## src/rtl/unified_memory_write_arbiter.sv

```systemverilog
`default_nettype none
// ============================================================================
//  Module      : unified_memory_write_arbiter
//  Description : Owns the single aligned-only write port of the unified
//                memory. Arbitrates store requests from the core (req0) and
//                the program loader / debug port (req1) using valid/ready
//                handshakes. Aligned stores pass through as one beat;
//                misaligned half/word stores are split into sequential byte
//                beats. All memory-side outputs are registered.
//  Ports       :
//    clk                 - single clock, all state updates on posedge
//    reset               - synchronous, active-high reset
//    reqN_valid          - store request valid (N = 0 core, 1 loader/debug)
//    reqN_ready          - request accepted on this edge when valid & ready
//    reqN_addr [31:0]    - byte address
//    reqN_width[3:0]     - 1 = byte, 2 = half, 4 = word, others invalid
//    reqN_data [31:0]    - LSB-aligned store data
//    mem_write_en        - write strobe, memory commits on following edge
//    mem_write_width     - 1, 2 or 4
//    mem_addr_write      - write address, aligned to mem_write_width
//    mem_write_data      - LSB-aligned write data
//    busy                - an accepted request still has beats on the port
//    err_width           - one-cycle pulse: accepted request had bad width
//  Parameters  :
//    ROUND_ROBIN         - 1: alternate on contention, 0: req0 always wins
//  Revision    : 1.0 - initial release
// ============================================================================

module unified_memory_write_arbiter #(
    parameter int ROUND_ROBIN = 1
) (
    input  logic        clk,
    input  logic        reset,

    input  logic        req0_valid,
    output logic        req0_ready,
    input  logic [31:0] req0_addr,
    input  logic [3:0]  req0_width,
    input  logic [31:0] req0_data,

    input  logic        req1_valid,
    output logic        req1_ready,
    input  logic [31:0] req1_addr,
    input  logic [3:0]  req1_width,
    input  logic [31:0] req1_data,

    output logic        mem_write_en,
    output logic [3:0]  mem_write_width,
    output logic [31:0] mem_addr_write,
    output logic [31:0] mem_write_data,

    output logic        busy,
    output logic        err_width
);

    localparam logic [3:0] c_W_BYTE = 4'd1;
    localparam logic [3:0] c_W_HALF = 4'd2;
    localparam logic [3:0] c_W_WORD = 4'd4;

    // ST_IDLE : nothing on the port
    // ST_ISSUE: mem_* outputs hold a beat, r_beats_left counts this one and
    //           any still to follow
    typedef enum logic [0:0] {
        ST_IDLE  = 1'b0,
        ST_ISSUE = 1'b1
    } state_t;

    state_t      r_state;
    logic [2:0]  r_beats_left;
    // Identity of the last granted requester: 1 = req1. Resetting it to 1
    // makes req0 win the first contended cycle.
    logic        r_last_grant;
    // Split-store context: address of the next byte beat and the bytes that
    // have not yet been issued (next one sits in bits [7:0]).
    logic [31:0] r_next_addr;
    logic [23:0] r_rem_data;

    logic        w_grant0;
    logic        w_grant1;
    logic        w_slot_free;
    logic        w_accept;
    logic [31:0] w_sel_addr;
    logic [3:0]  w_sel_width;
    logic [31:0] w_sel_data;
    logic        w_width_ok;
    logic        w_aligned;

    // ------------------------------------------------------------------------
    // Arbitration. Grants depend only on valids and the pointer; the slot
    // check is applied afterwards so a grant never implies acceptance.
    // ------------------------------------------------------------------------
    generate
        if (ROUND_ROBIN != 0) begin : g_round_robin
            always_comb begin
                w_grant0 = 1'b0;
                w_grant1 = 1'b0;
                if (req0_valid && req1_valid) begin
                    w_grant0 = r_last_grant;
                    w_grant1 = ~r_last_grant;
                end else begin
                    w_grant0 = req0_valid;
                    w_grant1 = req1_valid;
                end
            end
        end else begin : g_fixed_priority
            always_comb begin
                w_grant0 = req0_valid;
                w_grant1 = req1_valid & ~req0_valid;
            end
        end
    endgenerate

    // A new request may be accepted when the port is empty or when the beat
    // currently presented is the last one of its request; the latter keeps
    // mem_write_en high with no bubble between requests.
    assign w_slot_free = (r_state == ST_IDLE) ||
                         ((r_state == ST_ISSUE) && (r_beats_left == 3'd1));

    assign req0_ready = w_slot_free & w_grant0;
    assign req1_ready = w_slot_free & w_grant1;
    assign w_accept   = req0_ready | req1_ready;

    assign w_sel_addr  = w_grant1 ? req1_addr  : req0_addr;
    assign w_sel_width = w_grant1 ? req1_width : req0_width;
    assign w_sel_data  = w_grant1 ? req1_data  : req0_data;

    assign w_width_ok = (w_sel_width == c_W_BYTE) ||
                        (w_sel_width == c_W_HALF) ||
                        (w_sel_width == c_W_WORD);

    assign w_aligned  = (w_sel_width == c_W_BYTE) ||
                        ((w_sel_width == c_W_HALF) && (w_sel_addr[0] == 1'b0)) ||
                        ((w_sel_width == c_W_WORD) && (w_sel_addr[1:0] == 2'b00));

    assign busy = (r_state == ST_ISSUE);

    // ------------------------------------------------------------------------
    // State machine and registered memory-side outputs.
    // ------------------------------------------------------------------------
    always_ff @(posedge clk) begin
        if (reset) begin
            r_state         <= ST_IDLE;
            r_beats_left    <= 3'd0;
            r_last_grant    <= 1'b1;
            r_next_addr     <= 32'd0;
            r_rem_data      <= 24'd0;
            mem_write_en    <= 1'b0;
            mem_write_width <= 4'd0;
            mem_addr_write  <= 32'd0;
            mem_write_data  <= 32'd0;
            err_width       <= 1'b0;
        end else begin
            err_width <= 1'b0;

            if (w_accept) begin
                r_last_grant <= w_grant1;

                if (!w_width_ok) begin
                    // Accepted but dropped. Any prior request has finished
                    // by now because acceptance needs a free slot.
                    err_width    <= 1'b1;
                    mem_write_en <= 1'b0;
                    r_state      <= ST_IDLE;
                    r_beats_left <= 3'd0;
                end else if (w_aligned) begin
                    mem_write_en    <= 1'b1;
                    mem_write_width <= w_sel_width;
                    mem_addr_write  <= w_sel_addr;
                    mem_write_data  <= w_sel_data;
                    r_state         <= ST_ISSUE;
                    r_beats_left    <= 3'd1;
                end else begin
                    // Misaligned half or word: first byte beat now, the
                    // remaining bytes at consecutive addresses (wrapping at
                    // 2^32) on following cycles.
                    mem_write_en    <= 1'b1;
                    mem_write_width <= c_W_BYTE;
                    mem_addr_write  <= w_sel_addr;
                    mem_write_data  <= {24'd0, w_sel_data[7:0]};
                    r_next_addr     <= w_sel_addr + 32'd1;
                    r_rem_data      <= w_sel_data[31:8];
                    r_state         <= ST_ISSUE;
                    r_beats_left    <= w_sel_width[2:0];
                end
            end else if ((r_state == ST_ISSUE) && (r_beats_left > 3'd1)) begin
                mem_write_en    <= 1'b1;
                mem_write_width <= c_W_BYTE;
                mem_addr_write  <= r_next_addr;
                mem_write_data  <= {24'd0, r_rem_data[7:0]};
                r_next_addr     <= r_next_addr + 32'd1;
                r_rem_data      <= {8'd0, r_rem_data[23:8]};
                r_beats_left    <= r_beats_left - 3'd1;
            end else begin
                // Last beat done (or nothing pending) and nothing new.
                mem_write_en <= 1'b0;
                r_state      <= ST_IDLE;
                r_beats_left <= 3'd0;
            end
        end
    end

endmodule

`default_nettype wire
```

## config.mk

```make
export PLATFORM = asap7
export DESIGN_NAME = unified_memory_write_arbiter
export DESIGN_NICKNAME = d
export VERILOG_FILES = /design/src/rtl/unified_memory_write_arbiter.sv
export SDC_FILE = /design/constraint.sdc
export NUM_CORES = 1
export LEC_CHECK = 0
export BUFFER_PORTS_ARGS = -buffer_cell BUFx2_ASAP7_75t_R
export CAP_MARGIN = 10
export CORE_MARGIN = 1
export CORE_UTILIZATION = 45
export CORNER = TC
export CTS_CLUSTER_DIAMETER = 8
export DETAILED_ROUTE_END_ITERATION = 10
export HOLD_SLACK_MARGIN = 10.0
export PLACE_DENSITY_LB_ADDON = 0.15
export SYNTH_ARGS = -nofsm -noshare
export SYNTH_HDL_FRONTEND = slang
export SYNTH_SLANG_ARGS = --single-unit
```

## constraint.sdc

```tcl
# times in ps, capacitances in fF
create_clock -name clk -period 560 [get_ports clk]
set_input_delay 56 -clock clk [delete_from_list [all_inputs] [get_ports clk]]
set_output_delay 56 -clock clk [all_outputs]
set_load 3 [all_outputs]
```

==> results of run 1 <==
## timing repair
| item | 4_1_cts | 5_1_grt |
|---|---|---|
| setup endpoints to repair | 0 | 0 |
| gates resized for setup | 0 | 0 |
| setup buffers | 0 | 0 |
| endpoints found under the hold margin | 0 | 1 |
| hold buffers | 0 | 1 |
## layer usage
metal  GRT usage [%]  wire length, um
M2              28.9             1360
M3              17.7             1250
M4              3.75              345
M5              2.82              111
M6                 0                0
M7                 0                0
## report_power, final
| part | total, mW | internal, mW | switching (mW) |
|---|---|---|---|
| registers | 0.326 | 0.312 | 0.0141 |
| clock network | 0.360 | 0.231 | 0.129 |
| logic | 0.252 | 0.117 | 0.134 |
## placed cells by master (no fill, tap or decap), drive strengths merged, types with 20 or more instances in the layout
cell,Yosys,layout
OR2,20,20
NOR2,59,59
INV,110,115
BUF,80,263
OA211,72,72
AO32,24,24
AOI21,26,26
AND2,89,89
OR3,21,21
DFFHQN,130,130
AO21,100,100
OA21,49,49
NAND2,66,66
## layout make-up
cell class                 instances  area (sq um)  area share, %
clock buffer                      24          5.83           4.10
sequential                       130          37.9           26.6
timing repair buffer             239          18.2           12.8
tap                              120          3.50           2.46
inverter                         110          4.86           3.41
clock inverter                     7          1.20          0.840
tie                                1        0.0437         0.0307
multi-input combinational        676          70.8           49.7
## flip-flops by register name, summed over array words and instances, names as in the netlist
| register | cells |
|---|---|
| r_beats_left | 3 |
| mem_write_data | 32 |
| mem_write_width | 3 |
| r_last_grant | 1 |
| mem_write_en | 1 |
| r_next_addr | 32 |
| r_rem_data | 24 |
| mem_addr_write | 32 |
| err_width | 1 |
| busy | 1 |
## kinds of logic (layout without fill, tap and decap cells)
| kind of cell | Yosys count | in the layout | synth area share [%] |
|---|---|---|---|
| buffers and inverters | 190 | 380 | 9.16 |
| and+or+nand+nor | 312 | 312 | 23.6 |
| DFF | 130 | 130 | 31.7 |
| AOI/OAI and AO/OA | 341 | 341 | 32.5 |
| other | 1 | 1 | 0.0365 |
| xor gates and xnor gates | 23 | 23 | 3.08 |
## worst paths after layout
path                        start            endpoint  slack (ps)  cells past startpoint
setup / recovery  r_beats_left[1]     r_next_addr[25]          40                     10
setup reg to reg  r_beats_left[1]     r_next_addr[25]          40                     10
hold reg to reg     r_rem_data[6]       r_rem_data[6]          60                      1
hold / removal      req0_data[18]  mem_write_data[18]          16                      3
## tightest hold or removal path, stage by stage
cell    delay, ps
BUFx2          15
AO21x1         22
AO32x1         20
## through the flow
step / area (sq um) / hold slack, ps / cells / util, %
3_3_place_gp: 135 / 60.2 / 1275 / 51.3
4_1_cts: 142 / 11.5 / 1306 / 54.0
2_1_floorplan: 120 / 54.9 / 997 / -
3_5_place_dp: 135 / 60.0 / 1275 / 51.3
6_report: 142 / 16.0 / 1307 / 54.0
5_1_grt: 142 / 11.0 / 1307 / 54.0
==> reports/qor.yml, run 1 <==
drt:
  routed_wl_mm: 3.07
  first_pass_iters: 4
  via_count: 9801
  drtAntennaViolNets: 0
  post_drt_wl_per_cell_um: 2.35
  vias_per_cell: 7.50
  drc: 0
  drtIter0Drc: 321
worst_setup_path:
  crit_path_top_delay_cell: "NAND2x1"
  cp_slowest_stage_delay_ps: 75
  crit_path_start_kind: "flip-flop"
  crit_required_ps: 636
  arrival_ps: 595
  cp-end-kind: "flip-flop"
  critPathMaxFanout: 43
  crit_family: "compound AO/OA/AOI/OAI gates"
  crit_chain: "NAND2x2 -> OAI21x1 -> NAND2x1 -> NOR2x1 -> AOI221x1 -> BUFx3 -> NOR2x1 -> BUFx6f -> OA211x2 -> AO32x1"
  worst_path_most_repeated_cell: "NOR2x1"
  critPathKind: "reg -> reg"
  worstPathBufferInverterCount: 2
yosys:
  synth_top_cell_area_share_pct: 31.7
  yosysMostFrequentCell: "DFFHQNx1"
  synth_ff_type: "DFFHQNx1"
  netlist_area_sq_um: 120
  yosys-top-cells-count: "130 x DFFHQNx1, 108 x INVx1, 100 x AO21x1"
  synth_nets: 1137
  ys_types: 37
  ys_seq_elements: 130
  avgSynthCellArea_sq_um: 0.120
  syn_inst: 997
  ys_warn_count: 1
  synth_area_leaders: "DFFHQNx1 32%, AO21x1 7.3%, OA211x2 7.0%"
  yosysTopAreaCell: "DFFHQNx1"
  ys_seq_area_share_pct: 31.7
  async_flop_share_pct: 0
clocking:
  clockBufferDepth: 2
  clock-sinks: 130
  clkTransAtPathRegs_ps: 16
  root_buffer: "BUFx4"
  ctsHtreeMaxLevel: 4
  cts_tree: "built"
  cts_inserted_buffers: 17
  clk_latency_ps: 84
die:
  die_h_um: 18.3
  rows: 60
  pin_count: 213
  die_w_um: 18.3
  start_util_pct: 45.4
  core_sq_um: 263
  die_area_sq_um: 335
finish:
  antennaDiodeCount: 0
  drive_gt1_share_pct: 45.5
  area_growth_syn_to_layout_pct: 18.9
  nets: 1315
  fillers: 1438
place:
  hpwl_mm: 2.34
  io_buffers: 211
  dp_slack_ps: 51.8
  gp_congestion: 0.576
sta:
  setup_viol: 0
  finalMaxSlewViolations: 0
  fin_setup_tns_ps: 0
  period_needed_ps: 520
  tightest_slew_ps: 170
  finalHoldViolations: 0
  rsz0062_at_grt: "false"
  fin_crit_sh_pct: 92.8
  skew_ps: 5.84
  max_freq_mhz: 1920
  worst_slack_ps: 40.3
  maxSlewHeadroom_pct: 46.9
run:
  max_cap_viol_count: 0
global_route:
  grt_overflow: 0
  grt_util_all_layers_pct: 10.7
  grt_pass1_vias: 8608
  grt_max_degree: 70
  grt_first_pass_wirelength_mm: 4.65
power:
  vdd_ir_drop_max_mv: 3.02
  powerDensity_nw_per_um2: 6600
  p_total_mw: 0.938
  leakage_nw: 130
run_status:
  status: "complete, no violations"
worst_hold_path:
  hold_path_class: "in -> reg"
Note: power is estimated with default switching activity, not from simulation.
==> run 2: changes to the inputs <==
--- a/config.mk
+++ b/config.mk
@@ -18,2 +18,3 @@
 export SYNTH_HDL_FRONTEND = slang
 export SYNTH_SLANG_ARGS = --single-unit
+export TNS_END_PERCENT = 10
==> constraint.sdc (replaced) <==
# times in ps, capacitances in fF
create_clock -name clk -period 560 [get_ports clk]
set_input_delay 28 -clock clk [delete_from_list [all_inputs] [get_ports clk]]
set_output_delay 28 -clock clk [all_outputs]
set_load 3 [all_outputs]
==> run 2 against run 1 <==
Effect of this change: critical path depth fell by 1; via count is 1.4% higher; total power grew 0.32%; fmax grew 4.9%; critical path type unchanged; highest routed layer unchanged.
==> reports/qor.yml, run 2 (same netlist as run 1, synthesis figures left out) <==
worst_setup_path:
  worstPathBufferInverterCount: 1  # was 2
  crit_required_ps: 636  # about the same
  r2r_setup_slack_ps: 65  # was 40 ps
  crit_chain: "NAND2x2 -> OA21x2 -> BUFx3 -> AO21x1 -> NAND2x1 -> OR5x1 -> OR4x2 -> OR5x1 -> OA211x2"  # was NAND2x2 -> OAI21x1 -> NAND2x1 -> NOR2x1 -> AOI221x1 -> BUFx3 -> NOR2x1 -> BUFx6f -> OA211x2 -> AO32x1
  arrival_ps: 571  # was 595 ps
  critPathKind: "reg -> reg"  # unchanged
  critPathMaxFanout: 24  # was 43
  crit_family: "simple AND/OR/NAND/NOR gates"  # was compound AO/OA/AOI/OAI gates
  worst_path_most_repeated_cell: "OR5x1"  # was NOR2x1
  crit_path_start_kind: "flip-flop"  # unchanged
  crit_path_top_delay_cell: "OR4x2"  # was NAND2x1
  cp_slowest_stage_delay_ps: 74  # was 75 ps
  cp-end-kind: "flip-flop"  # unchanged
drt:
  drc: 0  # unchanged
  first_pass_iters: 4  # unchanged
  drtAntennaViolNets: 0  # unchanged
  m4WireLength_um: 333  # was 345 um
  wl_m2_mm: 1.34  # was 1.36 mm
  post_drt_wl_per_cell_um: 2.25  # was 2.35 um
  vias_per_cell: 7.29  # was 7.50
  routed_wl_mm: 3.08  # was 3.07 mm
  via_count: 9943  # was 9801
  route.m3.wl_mm: 1.29  # was 1.25 mm
  drtIter0Drc: 336  # was 321
finish:
  seqCellArea_sq_um: 37.9  # unchanged
  drive_gt1_share_pct: 48.0  # was 45.5%
  final_common_cell: "BUFx2"  # unchanged
  multi_input_area_sq_um: 70.8  # unchanged
  antennaDiodeCount: 0  # unchanged
  area_growth_syn_to_layout_pct: 22.2  # was 18.9%
  fillers: 1438  # unchanged
  nets: 1371  # was 1315
  reg.largest.list: "mem_addr_write (32), mem_write_data (32), r_next_addr (32)"  # unchanged
  final_cell_mix: "270 x BUFx2, 130 x DFFHQNx1, 107 x INVx1"  # was 213 x BUFx2, 130 x DFFHQNx1, 107 x INVx1
sta:
  setup_viol: 0  # unchanged
  rsz0062_at_grt: "false"  # unchanged
  period_needed_ps: 495  # was 520 ps
  maxSlewHeadroom_pct: 35.4  # was 46.9%
  fin_setup_tns_ps: 0  # unchanged
  finalMaxSlewViolations: 0  # unchanged
  fin_crit_sh_pct: 88.5  # was 92.8%
  max_freq_mhz: 2020  # was 1920 MHz
  tightest_slew_ps: 207  # was 170 ps
  skew_ps: 5.96  # was 5.84 ps
  finalHoldViolations: 0  # unchanged
global_route:
  grt_max_degree: 70  # unchanged
  grt_pass1_vias: 8997  # was 8608
  grt_overflow: 0  # unchanged
  grt_util_all_layers_pct: 10.8  # was 10.7%
  grt_first_pass_wirelength_mm: 4.68  # was 4.65 mm
die:
  die_area_sq_um: 335  # unchanged
  core_sq_um: 263  # unchanged
  start_util_pct: 45.4  # unchanged
  die_w_um: 18.3  # unchanged
  rows: 60  # unchanged
  die_h_um: 18.3  # unchanged
  pin_count: 213  # unchanged
clocking:
  cts_setup_buffers: 0  # unchanged
  root_buffer: "BUFx4"  # unchanged
  clock-sinks: 130  # unchanged
  clk_latency_ps: 84  # about the same
  cts_tree: "built"  # unchanged
  clkTransAtPathRegs_ps: 16  # about the same
  clockBufferDepth: 2  # unchanged
  cts_inserted_buffers: 17  # unchanged
  ctsHtreeMaxLevel: 4  # unchanged
place:
  hpwl_mm: 2.29  # was 2.34 mm
  io_buffers: 211  # unchanged
  gp_congestion: 0.563  # was 0.576
worst_hold_path:
  hold_path_class: "in -> reg"  # unchanged
power:
  leakage_nw: 134  # was 130 nW
  p_total_mw: 0.941  # was 0.938 mW
  vdd_ir_drop_max_mv: 3.27  # was 3.02 mV
  powerDensity_nw_per_um2: 6440  # was 6600 nW/um^2
run_status:
  status: "complete, no violations"  # unchanged
run:
  max_cap_viol_count: 0  # unchanged
[run 2: stage by stage]
step                hold slack (ps)  instances  setup WS [ps]  area [sq um]  utilization (%)
floorplan                      26.9        997            136           120                -
global placement               60.2       1274           68.1           135             51.3
detailed placement             60.7       1274           56.3           135             51.3
CTS                            11.1       1364           68.9           146             55.5
global route                   12.0       1364           52.9           146             55.5
finish                         14.6       1364           64.6           146             55.5
[run 2: power breakdown]
part	switching [mW]	internal [mW]	total [mW]
Combinational	0.136	0.123	0.259
Clock	0.130	0.227	0.357
Sequential	0.0136	0.312	0.326
[run 2: repair_timing]
action,CTS,global route
resized for setup,0,0
endpoints found under the hold margin,26,0
hold buffers,58,0
[run 2: worst reg2reg max path: stages, from the launching register on]
cell and delay (ps):
DFFHQNx1 67, NAND2x2 26, OA21x2 68, BUFx3 52, AO21x1 29, NAND2x1 25, OR5x1 55, OR4x2 74
OR5x1 56, OA211x2 36
[run 2: worst paths after layout]
| check | startpoint | to | cells past startpoint |
|---|---|---|---|
| min | req0_width[3] | err_width | 3 |
| max reg2reg | r_beats_left[1] | r_next_addr[31] | 9 |
| max | r_beats_left[1] | r_next_addr[31] | 9 |
| min reg2reg | r_rem_data[5] | r_rem_data[5] | 1 |
[run 2: metal layers]
layer	global-route usage [%]	part of all wire, %	vias to the layer above
M4	4.10	11	137
M7	0	0	-
M1	-	-	3926
M5	3.05	3.7	0
M6	0	0	0
M3	18.1	42	642
M2	28.2	43	5238
[run 2: cell type report]
cell class	instances	area share, %
multi-input cells	676	48.4
flip-flops and latches	130	25.9
repair buffers	295	15.2
clock buffers	24	3.93
inverters	110	3.32
well taps	120	2.39
clock inverters	8	0.847
tie cells	1	0.0299
